<file path="config.mk">
export PLATFORM = ihp-sg13g2
export DESIGN_NAME = prio_req_arbiter_8_flat
export DESIGN_NICKNAME = d
export VERILOG_FILES = /design/src/rtl/prio_req_arbiter_8_if.sv /design/src/rtl/prio_req_arbiter_8.sv /design/src/flat_wrapper.sv
export SDC_FILE = /design/constraint.sdc
export NUM_CORES = 1
export LEC_CHECK = 0
export ABC_CLOCK_PERIOD_IN_PS = 1800
export BUFFER_PORTS_ARGS = -buffer_cell sg13g2_buf_2
export CORE_AREA = 20 20 113 116
export CTS_BUF_LIST = sg13g2_buf_4
export CTS_CLUSTER_SIZE = 7
export DETAILED_ROUTE_END_ITERATION = 16
export DIE_AREA = 0 0 133 136
export GPL_TIMING_DRIVEN = 1
export PLACE_DENSITY_LB_ADDON = 0.2
export SLEW_MARGIN = 20
export SYNTH_ARGS = -nofsm -noshare
export SYNTH_HDL_FRONTEND = slang
export SYNTH_SLANG_ARGS = --single-unit
</file>
<file path="constraint.sdc">
create_clock -name clk -period 1.8 [get_ports clk]
set_clock_uncertainty 0.2 [all_clocks]
set_input_delay 0.54 -clock clk [delete_from_list [all_inputs] [get_ports clk]]
set_output_delay 0.54 -clock clk [all_outputs]
set_load 0.01 [all_outputs]
</file>
<file path="src/rtl/prio_req_arbiter_8_if.sv">
// prio_req_arbiter_8_if: request/grant bundle between 8 requesters and the arbiter.
// Signals:
//   req       [7:0] requester -> arbiter, req[i] held high while requester i wants the resource
//   gnt       [7:0] arbiter -> requesters, one-hot grant, zero when idle
//   gnt_id    [2:0] arbiter -> requesters, index of current grant, 0 when idle
//   gnt_valid       arbiter -> requesters, high while a grant is active
//   timeout         arbiter -> requesters, one-cycle pulse when a grant is revoked by timeout
// Modports: master (requester side), slave (arbiter side).
interface prio_req_arbiter_8_if;
    logic [7:0] req;
    logic [7:0] gnt;
    logic [2:0] gnt_id;
    logic       gnt_valid;
    logic       timeout;
    modport master (output req, input gnt, gnt_id, gnt_valid, timeout);
    modport slave  (input req, output gnt, gnt_id, gnt_valid, timeout);
endinterface

</file>
<file path="src/rtl/prio_req_arbiter_8.sv">
// prio_req_arbiter_8: 8-requester arbiter with held grants, hold timeout and registered outputs.
// Ports:
//   clk   rising-edge clock
//   rst_n synchronous active-low reset
//   bus   prio_req_arbiter_8_if.slave (req in; gnt, gnt_id, gnt_valid, timeout out)
// Parameters:
//   MAX_HOLD maximum consecutive grant cycles per holder, 0 disables the timeout
//   HOLD_W   hold counter width, MAX_HOLD < 2**HOLD_W
// Optional feature: define PRIO_ARB_ROUND_ROBIN_EN for rotating priority
// (search starts below the last granted index); undefined gives fixed priority,
// highest index wins.
module prio_req_arbiter_8 #(
    parameter int MAX_HOLD = 16,
    parameter int HOLD_W   = 8
) (
    input  logic                 clk,
    input  logic                 rst_n,
    prio_req_arbiter_8_if.slave  bus
);
    typedef enum logic {IDLE, GRANT} state_t;
    state_t            state_q;
    logic [7:0]        gnt_q;
    logic [2:0]        gnt_id_q;
    logic              gnt_valid_q;
    logic              timeout_q;
    logic [HOLD_W-1:0] hold_cnt_q;
    logic [7:0]        mask_q;
    logic [7:0]        eligible;
    logic [2:0]        pick_id;
`ifdef PRIO_ARB_ROUND_ROBIN_EN
    logic [2:0]        ptr_q;
`endif
    assign eligible = bus.req & ~mask_q;
    always_comb begin
        pick_id = '0;
`ifdef PRIO_ARB_ROUND_ROBIN_EN
        // Later iterations override earlier ones, so ptr-1 ends up with top
        // priority and the pointer itself (k=8) with the lowest.
        for (int k = 8; k >= 1; k--)
            if (eligible[3'(ptr_q - 3'(k))]) pick_id = 3'(ptr_q - 3'(k));
`else
        for (int i = 0; i < 8; i++)
            if (eligible[i]) pick_id = 3'(i);
`endif
    end
    always_ff @(posedge clk) begin
        if (!rst_n) begin
            state_q     <= IDLE;
            gnt_q       <= '0;
            gnt_id_q    <= '0;
            gnt_valid_q <= 1'b0;
            timeout_q   <= 1'b0;
            hold_cnt_q  <= '0;
            mask_q      <= '0;
`ifdef PRIO_ARB_ROUND_ROBIN_EN
            ptr_q       <= '0;
`endif
        end else begin
            timeout_q <= 1'b0;
            case (state_q)
                IDLE: begin
                    if (|eligible) begin
                        gnt_q       <= 8'(1) << pick_id;
                        gnt_id_q    <= pick_id;
                        gnt_valid_q <= 1'b1;
                        hold_cnt_q  <= HOLD_W'(1);
                        mask_q      <= '0;
                        state_q     <= GRANT;
`ifdef PRIO_ARB_ROUND_ROBIN_EN
                        ptr_q       <= pick_id;
`endif
                    end else if (|bus.req) begin
                        // Only masked requesters remain: spend one round idle.
                        mask_q <= '0;
                    end
                end
                GRANT: begin
                    // Release takes precedence over a coincident timeout.
                    if (!bus.req[gnt_id_q]) begin
                        gnt_q       <= '0;
                        gnt_id_q    <= '0;
                        gnt_valid_q <= 1'b0;
                        state_q     <= IDLE;
                    end else if (MAX_HOLD != 0 && hold_cnt_q == HOLD_W'(MAX_HOLD)) begin
                        gnt_q       <= '0;
                        gnt_id_q    <= '0;
                        gnt_valid_q <= 1'b0;
                        mask_q      <= 8'(1) << gnt_id_q;
                        timeout_q   <= 1'b1;
                        state_q     <= IDLE;
                    end else if (hold_cnt_q != '1) begin
                        hold_cnt_q <= hold_cnt_q + 1'b1;
                    end
                end
                default: state_q <= IDLE;
            endcase
        end
    end
    assign bus.gnt       = gnt_q;
    assign bus.gnt_id    = gnt_id_q;
    assign bus.gnt_valid = gnt_valid_q;
    assign bus.timeout   = timeout_q;
endmodule

</file>
<file path="src/flat_wrapper.sv">
// flat-port wrapper written by rule: the top's interface ports become plain ports
module prio_req_arbiter_8_flat 
#(
    parameter int MAX_HOLD = 16,
    parameter int HOLD_W   = 8
)
  (clk, rst_n, bus_req, bus_gnt, bus_gnt_id, bus_gnt_valid, bus_timeout);
  prio_req_arbiter_8_if bus_i ();
  input  logic clk;
  input  logic rst_n;
  input wire logic [$bits(bus_i.req)-1:0] bus_req;
  output wire logic [$bits(bus_i.gnt)-1:0] bus_gnt;
  output wire logic [$bits(bus_i.gnt_id)-1:0] bus_gnt_id;
  output wire logic [$bits(bus_i.gnt_valid)-1:0] bus_gnt_valid;
  output wire logic [$bits(bus_i.timeout)-1:0] bus_timeout;
  assign bus_i.req = bus_req;
  assign bus_gnt = bus_i.gnt;
  assign bus_gnt_id = bus_i.gnt_id;
  assign bus_gnt_valid = bus_i.gnt_valid;
  assign bus_timeout = bus_i.timeout;
  prio_req_arbiter_8 #(.MAX_HOLD(MAX_HOLD), .HOLD_W(HOLD_W)) u_core (.clk(clk), .rst_n(rst_n), .bus(bus_i));
endmodule
</file>
**Yosys cells after proc, flatten, opt, wreduce, memory -nomap -nowiden**

Cells that the tools add are included.

- Bits in registers: 30
- Bits of input ports: 10
- Logic and storage cells: 65

- Add/sub/neg operators: 1
- Order comparisons: 1
- Equality and inequality tests: 9
- Shift operators: 2
- Muxes and demuxes: 36
- Bitwise operators: 3
- Reductions and logical operators: 6

Operators with widths:

| cell | count |
|---|---|
| $mux 8 | 11 |
| $pmux 8 s2 | 3 |
| $mux 3 | 9 |
| $reduce_or 8->1 | 2 |
| $shl 1x3->8 const A | 2 |
| $mux 1 | 9 |
| $add 8x1->8 const B | 1 |
| $and 8x8->8 | 1 |
| $eq 8x5->1 const B | 1 |
| $ne 2x2->1 const B | 4 |
| $ne 8x8->1 const B | 1 |
| $not 8->8 | 1 |
| $pmux 3 s2 | 1 |
| $reduce_and 3->1 | 2 |
| $lt 3x4->1 const B | 1 |
| $pmux 1 s2 | 2 |
| $reduce_and 4->1 | 1 |
| $bmux 1 s3 | 1 |
| $ne 3x1->1 const B | 1 |
| $ne 3x3->1 const B | 1 |
| $ne 2x1->1 const B | 1 |
| $reduce_and 2->1 | 1 |
| $not 1->1 | 1 |

**Longest topological paths before layout**

Gate-level depths: netlist (run 1).

- Depth in word-level cells: 12
- Depth in mapped cells: 7
- Gate-level depth less buffers: 5

**Least setup slack after synthesis (run 1)**

No wires, ideal clock.

- Kind: input -> register
- Start point: input bus_req[3]
- End point: register u_core.hold_cnt_q[3]
- Setup time: 0.138 ns
- Data arrival time: 1.293 ns
- Path slack: 0.169 ns
- Cell stages on the path: 6
- Path buffers: 1
- Path through: mux4_1 nor2b_1 nor4_2 buf_2 nand4_1 a221oi_1

- Word-level cells in the longest chain between the ends: 4

RTL lines:

| element | RTL line | RTL |
|---|---|---|
| start: declaration | flat_wrapper.sv:11 | `input wire logic [$bits(bus_i.req)-1:0] bus_req;` |
| $bmux 1 s3 / $and 8x8->8 (equally long branches) | prio_req_arbiter_8.sv:79, prio_req_arbiter_8.sv:33 |  |
| $mux 1 (implied by the code) / $reduce_or 8->1 (equally long branches) | prio_req_arbiter_8.sv:79, prio_req_arbiter_8.sv:62 |  |
| $ne 2x2->1 (no source line) / $ne 2x1->1 (equally long branches) | -- |  |
| $reduce_and 4->1 (no source line) * | -- |  |
| end signal: assignment | prio_req_arbiter_8.sv:92 | `hold_cnt_q <= hold_cnt_q + 1'b1;` |
| end: declaration | prio_req_arbiter_8.sv:26 | `logic [HOLD_W-1:0] hold_cnt_q;` |

Every way passes the cells marked *; elsewhere a longest branch is shown, timed or not. The select of a mux whose other input is x is not followed.
A chain may end at the register's enable or synchronous reset.

**Worst setup path after layout (run 1)**

- Start point: register u_core.hold_cnt_q[2]
- End point: register u_core.hold_cnt_q[2]

- Word-level cells in the longest chain between the ends: 5

RTL lines:

| element | RTL line | RTL |
|---|---|---|
| $add 8x1->8 | prio_req_arbiter_8.sv:92 |  |
| $mux 8 | prio_req_arbiter_8.sv:91 | `end else if (hold_cnt_q != '1) begin` |
| $mux 8 | prio_req_arbiter_8.sv:84 | `end else if (MAX_HOLD != 0 && hold_cnt_q == HOLD_W'(MAX_HOLD)) begin` |
| $mux 8 | prio_req_arbiter_8.sv:79 | `if (!bus.req[gnt_id_q]) begin` |
| $pmux 8 s2 | prio_req_arbiter_8.sv:60 | `case (state_q)` |

Parallel ways exist; a longest one is shown, timed or not. The select of a mux whose other input is x is not followed.

==> qor.csv, run 1 <==
metric;value;unit
number of global-route vias before repair;1686;
number of distinct standard cells referenced by the synthesized netlist;29;
wire length of the first global-routing pass;10000;µm
switching portion of total power;0.185;
Die Width;133;µm
number of DRC violations after detailed routing;0;
multi-input gate area in the final layout;1710;µm²
result of the run;finished, final reports clean;
Antenna diodes;0;
maximum net fanout on the critical path;8;
post_cts resized;0;
detailed router's first-iteration violation count;103;
Reg area;1470;µm²
Reg2Reg Launch Point;u_core.hold_cnt_q[2];
number of endpoints failing setup at the final stage;0;
sum of net half-perimeters after detailed placement;5010;µm
number of tap cells added at floorplan;0;
# fillers;516;
final hold vios;0;
count leader, synth;sg13g2_dfrbpq_1;
most frequent cells after synthesis;sg13g2_dfrbpq_1, sg13g2_nand2_1, sg13g2_nor3_1;
Cells on Worst Hold Path;2;
share of the clock period used by the worst path;0.892;
count of synthesis-stage warnings from yosys;1;
portion of the post-synthesis area used by sequential elements;0.441;
Critical Path Slowest Stage Cell;sg13g2_dfrbpq_1;
Tmin final;1610;ps
post-synthesis compound-gate area fraction;0.120;
antenna violations before repair;0;
hold buffer count at CTS;0;
Setup crit end kind;register;
final setup slack of the worst path;195;ps
clock tree from TritonCTS;built;
ordered list of cells on the worst path;and4_1 > and3_1 > nand3_1 > buf_1 > a221oi_1 > nand3b_1;
floorplan core area;8400;µm²
proportion of power drawn by the clock network;0.243;
maximum level of the CTS H-tree;3;
clock latency at the later pin of the worst-skew pair;220;ps
wire length per cell after detailed routing;22.4;µm
slew at the pin closest to its max-slew limit;302;ps
total negative slack for setup checks;0;ps
Total Wirelength;6350;µm
max-fanout violation count;0;
fraction of final layout cells with drive strength greater than 1;0.127;
startpoint-to-endpoint class of the critical path;register to register;
number of optimization iterations in the first detailed-route pass;4;
area share of the leading cell type in the synthesized netlist;0.441;
required arrival time at the worst endpoint;1700;ps
final cell count without fillers;284;
share of total power in sequential cells;0.657;
synthesized area divided by synthesized cell count;15.9;µm²
number of vias in the routed layout;1652;
Via density;5.82;
Slowest Stage Delay on Critical Path;240;ps
DR WL Metal4;87;µm
gp weighted congestion;0.467;
ratio of total power to cell area;361;nW/µm²
xor/xnor share of the synthesized area;0;
net switching power figure;265;µW
CTS Buffer Depth;2;
cell total after placement;273;
Die Y;136;µm
dominant combinational cell family by area after synthesis;simple AND/OR/NAND/NOR gates;
count of input and output buffers;22;
std cell rows;24;
number of buffers created by CTS;9;
timing startpoint of the critical path;u_core.hold_cnt_q[2];
die footprint;18100;µm²
worst slack at placement;-19.9;ps
post-synth design cell area;3330;µm²
Slew headroom;0.880;
largest vdd supply drop;0.00212;V
overall overflow remaining after global route;0;
internal power consumption;1.16;mW
path type of the worst min-delay path;register to register;
top-level port count;23;
area fraction in and, or, nand and nor cells after synthesis;0.329;
number of storage elements in the synthesis netlist;30;
RSZ-0062 raised after global routing;no;
Max Cap Violations;0;
mux cell area share after synthesis;0.0659;
Worst R2R Path Depth;6;
number of cells produced by synthesis;210;
fin. max-slew vios;0;
Clock Tree Root;sg13g2_buf_4;
maximum number of pins on one net before global-route repair;9;
upper clock frequency limit;0.623;GHz
global routing usage summed across all routing layers;0.0514;
starting density of the core;0.396;
wire length on Metal3;2910;µm
total leakage power;291;nW
cell type contributing the most total cell area after synthesis;sg13g2_dfrbpq_1;
area delta synth->final;18.9;%
nets@finish;294;
Metal2 Routed Length;3350;µm
Comb power frac;0.100;
number of routed nets with antenna violations;0;
sinks on the clock net;30;
Worst-path clk slew;30;ps
startpoint of the most critical hold path;u_core.bus.gnt[0];
WP data arrival;1510;ps
cell types occupying the most area after synthesis;sg13g2_dfrbpq_1, sg13g2_mux2_1, sg13g2_nand2_1;
startpoint type of the worst setup path;register;
post-CTS setup-driven buffer insertion count;0;
Most used DFF post-synth;sg13g2_dfrbpq_1;
==> through the flow <==
stage                     hold WS (ps)  power (mW)  utilization  area (µm²)
after global placement            89.5        1.09        0.454        3820
after global routing               115        1.49        0.471        3960
after CTS                         98.0        1.44        0.471        3960
final                             90.1        1.43        0.471        3960
after detailed placement          88.5        1.09        0.454        3820
after floorplan                   72.3        1.04            -        3540
==> critical path: cells and delay by family (launching register included) <==
kind                   cells  cell delay [ps]
and+or+nand+nor            4              700
DFF                        1              240
buffers and inverters      1              180
AOI/OAI and AO/OA          1              160
==> power by group through the flow <==
stage	clock network [mW]	logic [mW]	registers [mW]
after CTS	0.360	0.141	0.940
after detailed placement	0	0.140	0.950
after floorplan	0	0.0984	0.943
after global placement	0	0.141	0.948
final	0.348	0.142	0.939
after global routing	0.388	0.157	0.941
==> routing by layer <==
metal | part of all wire | global-route usage
Metal5 | 0 | 0
Metal4 | 0.014 | 0.000810
Metal3 | 0.46 | 0.0846
Metal2 | 0.53 | 0.126
==> sequential cells by signal, summed over array words and instances (netlist names) <==
name	count
u_core.bus.timeout	1
u_core.hold_cnt_q	8
u_core.mask_q	8
u_core.bus.gnt	8
u_core.bus.gnt_id	3
u_core.bus.gnt_valid	1
u_core.state_q	1
==> final cells by class <==
type / instances / share of cell area
clock buffer: 9 / 0.0330
inverter: 4 / 0.00550
sequential: 30 / 0.371
tie: 30 / 0.0550
multi-input combinational: 163 / 0.433
clock inverter: 2 / 0.00275
timing repair buffer: 46 / 0.0995
==> cell usage in the layout (no fill, tap or decap), drive strengths merged, types with 7 or more instances in the layout <==
cell and instances:
nor3 14, a21o 8, mux2 10, buf 55, o21ai 10, nor2b 10, nor2 10, dfrbpq 30
and2 12, tiehi 30, nand2 18, nand2b 12, nand3 7, nand4 11, a21oi 12
==> logic make-up after synthesis <==
| group | Yosys count |
|---|---|
| buffers and inverters | 16 |
| other | 1 |
| AO/OA/AOI/OAI | 37 |
| multiplexers | 11 |
| flip-flops | 30 |
| AND/OR/NAND/NOR | 115 |
==> path summary, 6_finish.rpt <==
| path | slack, ps | to |
|---|---|---|
| max | 190 | u_core.hold_cnt_q[2] |
| min | 90 | u_core.bus.gnt[0] |
| max reg2reg | 190 | u_core.hold_cnt_q[2] |
| min reg2reg | 90 | u_core.bus.gnt[0] |
Note: power is estimated with default switching activity, not from simulation.
==> run 2: changes to the inputs <==
ABC_AREA = 1   (was default)
CORE_AREA = 20 20 114 117   (was 20 20 113 116)
DIE_AREA = 0 0 134 137   (was 0 0 133 136)
PLACE_DENSITY = 0.65   (was default)
PLACE_DENSITY_LB_ADDON = default   (was 0.2)
RECOVER_POWER = 25   (was default)
==> run 2 against run 1 <==
  * Combinational power is 61% higher
  * Non-clock buffer count is 8 lower
  * First-iteration DRC count is 22% lower
==> qor.csv, run 2 <==
metric;value;unit;change
Clock Tree Root;sg13g2_buf_4;;
number of endpoints failing setup at the final stage;0;;unchanged
maximum level of the CTS H-tree;3;;unchanged
DR WL Metal4;108;µm;+24%
number of DRC violations after detailed routing;0;;unchanged
Cells on Worst Hold Path;2;;unchanged
sinks on the clock net;30;;unchanged
number of global-route vias before repair;1716;;+1.8%
Metal2 Routed Length;3390;µm;+1.2%
post_cts resized;0;;unchanged
proportion of power drawn by the clock network;0.226;;-0.017
cell total after placement;313;;+15%
result of the run;finished, final reports clean;;
switching portion of total power;0.211;;+0.0261
max-fanout violation count;0;;unchanged
Tmin final;1600;ps;-7.96 ps
clock tree from TritonCTS;built;;
startpoint of the most critical hold path;u_core.bus.gnt_valid;;
Most used DFF post-synth;sg13g2_dfrbpq_1;;
clock latency at the later pin of the worst-skew pair;220;ps;about the same
portion of the post-synthesis area used by sequential elements;0.430;;-0.0117
share of total power in sequential cells;0.627;;-0.030
number of cells produced by synthesis;256;;+22%
post-synth design cell area;3420;µm²;+2.7%
share of the core filled with cells;0.462;;-0.00868
top-level port count;23;;unchanged
count of input and output buffers;22;;unchanged
path type of the worst min-delay path;register to register;;
synthesized area divided by synthesized cell count;13.4;µm²;-16%
wire length per cell after detailed routing;19.1;µm;-14%
count leader, synth;sg13g2_nand2_1;;
Total Wirelength;6200;µm;-2.3%
overall overflow remaining after global route;0;;unchanged
internal power consumption;1.23;mW;+5.5%
share of the clock period used by the worst path;0.887;;-0.00442
Comb power frac;0.147;;+0.047
number of tap cells added at floorplan;0;;unchanged
count of synthesis-stage warnings from yosys;1;;unchanged
final cell count without fillers;324;;+14%
global routing usage summed across all routing layers;0.0495;;-0.00190
maximum number of pins on one net before global-route repair;9;;unchanged
post-CTS setup-driven buffer insertion count;0;;unchanged
area share of the leading cell type in the synthesized netlist;0.430;;-0.0117
fin. max-slew vios;0;;unchanged
leading cell type in the layout, fill and taps excluded;sg13g2_nand2_1;;
number of buffers created by CTS;9;;unchanged
startpoint-to-endpoint class of the critical path;input port to register;;
Via density;5.23;;-10%
detailed router's first-iteration violation count;80;;-22%
total power consumption of the routed design;1.56;mW;+9.0%
cell type contributing the most total cell area after synthesis;sg13g2_dfrbpq_1;;
wire length on Metal3;2700;µm;-7.2%
sum of net half-perimeters after detailed placement;4930;µm;-1.5%
die footprint;18400;µm²;+1.5%
final hold vios;0;;unchanged
Die Y;137;µm;+0.74%
std cell rows;24;;unchanged
cell types occupying the most area after synthesis;sg13g2_dfrbpq_1, sg13g2_nand2_1, sg13g2_nand3_1;;
gp weighted congestion;0.504;;+8.1%
number of optimization iterations in the first detailed-route pass;4;;unchanged
ratio of total power to cell area;397;nW/µm²;+9.9%
starting density of the core;0.403;;+0.00662
number of distinct standard cells referenced by the synthesized netlist;26;;-10%
number of storage elements in the synthesis netlist;30;;unchanged
Antenna diodes;0;;unchanged
number of routed nets with antenna violations;0;;unchanged
worst hold path endpoint;u_core.bus.gnt_valid;;
most frequent cells in the layout;sg13g2_nand2_1, sg13g2_nand3_1, sg13g2_dfrbpq_1, sg13g2_tiehi, sg13g2_inv_1;;
Slew headroom;0.911;;+0.0314
antenna violations before repair;0;;unchanged
RSZ-0062 raised after global routing;no;;
area delta synth->final;14.8;%;
Worst-path clk slew;40;ps;about the same
number of vias in the routed layout;1695;;+2.6%
wire length of the first global-routing pass;10100;µm;+0.93%
Setup crit end kind;register;;
largest vdd supply drop;0.00386;V;+82%
most frequent cells after synthesis;sg13g2_nand2_1, sg13g2_nand3_1, sg13g2_dfrbpq_1;;
fraction of final layout cells with drive strength greater than 1;0.133;;+0.00596
Die Width;134;µm;+0.75%
Reg2Reg Launch Point;u_core.bus.gnt_id[1];;
total leakage power;293;nW;+0.86%
Worst R2R Path Depth;10;;+4
required arrival time at the worst endpoint;1690;ps;about the same
hold buffer count at CTS;0;;unchanged
slew at the pin closest to its max-slew limit;223;ps;-78.7 ps
floorplan core area;8490;µm²;+1.0%
startpoint type of the worst setup path;input port;;
Worst R2R End;u_core.hold_cnt_q[1];;
setup slack of the worst register-to-register path;280;ps;+90 ps
maximum net fanout on the critical path;7;;-1
upper clock frequency limit;0.626;GHz;+0.50%
CTS Buffer Depth;2;;unchanged
net switching power figure;329;µW;+24%
Max Cap Violations;0;;unchanged
nets@finish;334;;+14%
WP data arrival;1490;ps;-20 ps
[run 2: cell types whose count changed in the layout (fill, tap and decap cells not counted), sizes merged, moves of 6 or more]
cell    before  now
nand4       11    1
buf         55   47
a21oi       12   21
and2        12    3
a21o         8    1
nor2        10   24
a221oi       6    0
nor3        14    7
nand2       18   65
inv          6   29
nand3        7   38
mux2        10    0
nand2b      12    3
[run 2: final cells by class]
class / instances / area (µm²)
multi-input cells: 188 / 1610
flip-flops and latches: 30 / 1470
fillers: 552 / 4570
repair buffers: 38 / 318
clock inverters: 2 / 10.9
tie cells: 30 / 218
clock buffers: 9 / 131
inverters: 27 / 165
[run 2: cells by family after synthesis]
family	Yosys count	share of synthesized area
buf+inv	37	0.0960
simple gates	159	0.394
compound gates	29	0.0780
flops	30	0.430
other cells	1	0.00212
[run 2: worst max-delay path by stage]
stage | start | endpoint | slack [ps] | cells after the start
2_1_floorplan | bus_req[5] | u_core.hold_cnt_q[5] | 290 | 9
3_3_place_gp | bus_req[2] | u_core.hold_cnt_q[2] | 30 | 10
3_5_place_dp | bus_req[2] | u_core.hold_cnt_q[5] | -10 | 9
6_report | bus_req[2] | u_core.hold_cnt_q[6] | 200 | 9
5_1_grt | u_core.bus.gnt_id[0] | u_core.hold_cnt_q[1] | 130 | 10
4_1_cts | bus_req[2] | u_core.hold_cnt_q[6] | 230 | 9
[run 2: routing by layer]
layer / part of all wire / track usage
Metal5: 0 / 0
Metal4: 0.017 / 0
Metal3: 0.44 / 0.0806
Metal2: 0.55 / 0.122
[run 2: through the flow]
step           setup slack (ps)  TNS [ps]  area, µm²  hold slack [ps]
2_1_floorplan               287         0       3630             94.0
3_3_place_gp               26.6         0       3800             91.6
3_5_place_dp              -9.77     -12.4       3800             92.5
4_1_cts                     231         0       3940              103
5_1_grt                     134         0       3930              110
6_report                    203         0       3930             99.7
[run 2: power by group through the flow]
stage,clock network [mW],registers [mW],logic (mW)
floorplan,0,0.980,0.182
global placement,0,0.986,0.228
detailed placement,0,0.987,0.230
CTS,0.368,0.976,0.230
global route,0.394,0.979,0.257
finish,0.352,0.977,0.229
[run 2: worst max-delay path, cell delays in order]
cell	delay, ps
sg13g2_buf_2	70
sg13g2_inv_1	40
sg13g2_o21ai_1	190
sg13g2_nor2_1	110
sg13g2_nand2_1	50
sg13g2_nand2_1	190
sg13g2_nand2_2	120
sg13g2_nand3_1	100
sg13g2_a21oi_1	80
==> run 3: changes to the inputs <==
CORE_AREA = 18 18 112 115   (was 20 20 114 117)
DIE_AREA = 0 0 130 133   (was 0 0 134 137)
MAX_ROUTING_LAYER = Metal4   (was default)
==> run 3 against run 2 <==
  * Utilization fell by 1.8 points
  * Global-route usage rose by 2.5 points
  * Cell count fell by 0.31%
  * Largest cell class unchanged
  * Hold slack got worse by 2.4 ps
  * Setup slack improved by 10 ps
  * Clock power fell by 4%
  * Critical endpoint is now u_core.hold_cnt_q[2]
  * Critical path type unchanged
  * Count of clock-buffer cells in the layout did not move
  * Flip-flop and latch count did not move
==> qor.csv, run 3 (synthesis results as in run 2) <==
metric;value;unit;change
result of the run;finished, final reports clean;;
Antenna diodes;0;;unchanged
number of global-route vias before repair;1755;;+2.3%
starting density of the core;0.387;;-0.0161
final cell count without fillers;323;;-0.31%
post-CTS setup-driven buffer insertion count;0;;unchanged
startpoint type of the worst setup path;input port;;
upper clock frequency limit;0.630;GHz;+0.65%
WP data arrival;1490;ps;about the same
post_cts resized;0;;unchanged
required arrival time at the worst endpoint;1700;ps;about the same
wire length of the first global-routing pass;10200;µm;+0.93%
number of buffers created by CTS;9;;unchanged
final hold vios;0;;unchanged
number of tap cells added at floorplan;0;;unchanged
fin. max-slew vios;0;;unchanged
Die Width;130;µm;-3.0%
worst slack at placement;5.82;ps;+15.6 ps
Total Wirelength;6030;µm;-2.7%
number of vias in the routed layout;1723;;+1.7%
number of optimization iterations in the first detailed-route pass;4;;unchanged
final setup slack of the worst path;213;ps;+10.3 ps
clock latency at the later pin of the worst-skew pair;220;ps;about the same
max-fanout violation count;0;;unchanged
share of the core filled with cells;0.444;;-0.0181
ratio of total power to cell area;393;nW/µm²;-0.89%
Via density;5.33;;+2.0%
leading cell type in the layout, fill and taps excluded;sg13g2_nand2_1;;
global routing usage summed across all routing layers;0.0745;;+0.0250
overall overflow remaining after global route;0;;unchanged
maximum number of pins on one net before global-route repair;9;;unchanged
die footprint;17300;µm²;-5.8%
cell total after placement;312;;-0.32%
total leakage power;311;nW;+6.1%
total power consumption of the routed design;1.55;mW;-0.79%
number of DRC violations after detailed routing;0;;unchanged
fraction of final layout cells with drive strength greater than 1;0.133;;+0.000411
antenna violations before repair;0;;unchanged
detailed router's first-iteration violation count;80;;unchanged
RSZ-0062 raised after global routing;no;;
nets@finish;333;;-0.30%
sum of net half-perimeters after detailed placement;4860;µm;-1.4%
Clock Tree Root;sg13g2_buf_4;;
startpoint of the most critical hold path;u_core.bus.gnt[0];;
final-layout worst hold slack;97.4;ps;-2.35 ps
Setup crit end kind;register;;
Reg2Reg Launch Point;u_core.bus.gnt_id[1];;
largest vdd supply drop;0.00436;V;+13%
Worst-path clk slew;40;ps;about the same
Max Cap Violations;0;;unchanged
startpoint-to-endpoint class of the critical path;input port to register;;
worst hold path endpoint;u_core.bus.gnt[0];;
count of input and output buffers;22;;unchanged
hold buffer count at CTS;0;;unchanged
Worst R2R End;u_core.mask_q[0];;
post-route cell area;3930;µm²;about the same
area delta synth->final;14.9;%;about the same
wire length per cell after detailed routing;18.7;µm;-2.4%
Slew headroom;0.904;;-0.00674
slew at the pin closest to its max-slew limit;240;ps;+16.9 ps
CTS Buffer Depth;2;;unchanged
number of endpoints failing setup at the final stage;0;;unchanged
Tmin final;1590;ps;-10.3 ps
share of the clock period used by the worst path;0.882;;-0.00570
top-level port count;23;;unchanged
sinks on the clock net;30;;unchanged
maximum level of the CTS H-tree;3;;unchanged
floorplan core area;8850;µm²;+4.2%
number of routed nets with antenna violations;0;;unchanged
clock tree from TritonCTS;built;;
std cell rows;25;;+4.2%
total negative slack for setup checks;0;ps;unchanged
most frequent cells in the layout;sg13g2_nand2_1, sg13g2_nand3_1, sg13g2_dfrbpq_1, sg13g2_tiehi, sg13g2_inv_1;;
Die Y;133;µm;-2.9%
maximum net fanout on the critical path;8;;+1
path type of the worst min-delay path;register to register;;
gp weighted congestion;0.601;;+19%
Worst R2R Path Depth;10;;unchanged
Cells on Worst Hold Path;2;;unchanged
Placed Instance Area;3810;µm²;about the same
setup slack of the worst register-to-register path;250;ps;-30 ps
-- run 3: cell types whose count changed in the layout (fill, tap and decap cells not counted), sizes merged --
cell and delta:
buf -1
-- run 3: worst max-delay path by stage --
stage,from,to,slack [ps],cells past startpoint
final,bus_req[2],u_core.hold_cnt_q[2],210,10
after global routing,bus_req[2],u_core.hold_cnt_q[2],90,10
after CTS,bus_req[2],u_core.hold_cnt_q[2],240,10
after detailed placement,bus_req[5],u_core.hold_cnt_q[2],6,10
after global placement,bus_req[2],u_core.hold_cnt_q[2],40,10
after floorplan,bus_req[5],u_core.hold_cnt_q[5],290,9
-- run 3: routing by layer --
metal	up-vias	wire length [µm]	track usage	share of wire
Metal1	952	-	-	-
Metal2	736	3220	0.142	0.53
Metal3	35	2550	0.0795	0.42
Metal4	0	262	0	0.043
Metal5	-	0	-	0
-- run 3: layout make-up --
cell class | instances | area (µm²)
clock buffers | 9 | 131
clock inverters | 2 | 10.9
fillers | 590 | 4920
inverters | 27 | 165
multi-input cells | 188 | 1610
flip-flops and latches | 30 | 1470
tie cells | 30 | 218
repair buffers | 37 | 321
-- run 3: power breakdown --
group | total (mW) | switching [mW] | internal (mW)
Combinational | 0.231 | 0.138 | 0.0925
Clock | 0.338 | 0.152 | 0.185
Sequential | 0.976 | 0.0241 | 0.952
Total | 1.55 | 0.315 | 1.23
-- run 3: critical path, stage by stage --
cell and delay (ps):
sg13g2_buf_2 70, sg13g2_inv_1 40, sg13g2_o21ai_1 160, sg13g2_nor2_1 90, sg13g2_nand2_1 50, sg13g2_nand2_1 210, sg13g2_nand2_2 130, sg13g2_nand3_1 120
sg13g2_nand2_1 50, sg13g2_nor2_1 30
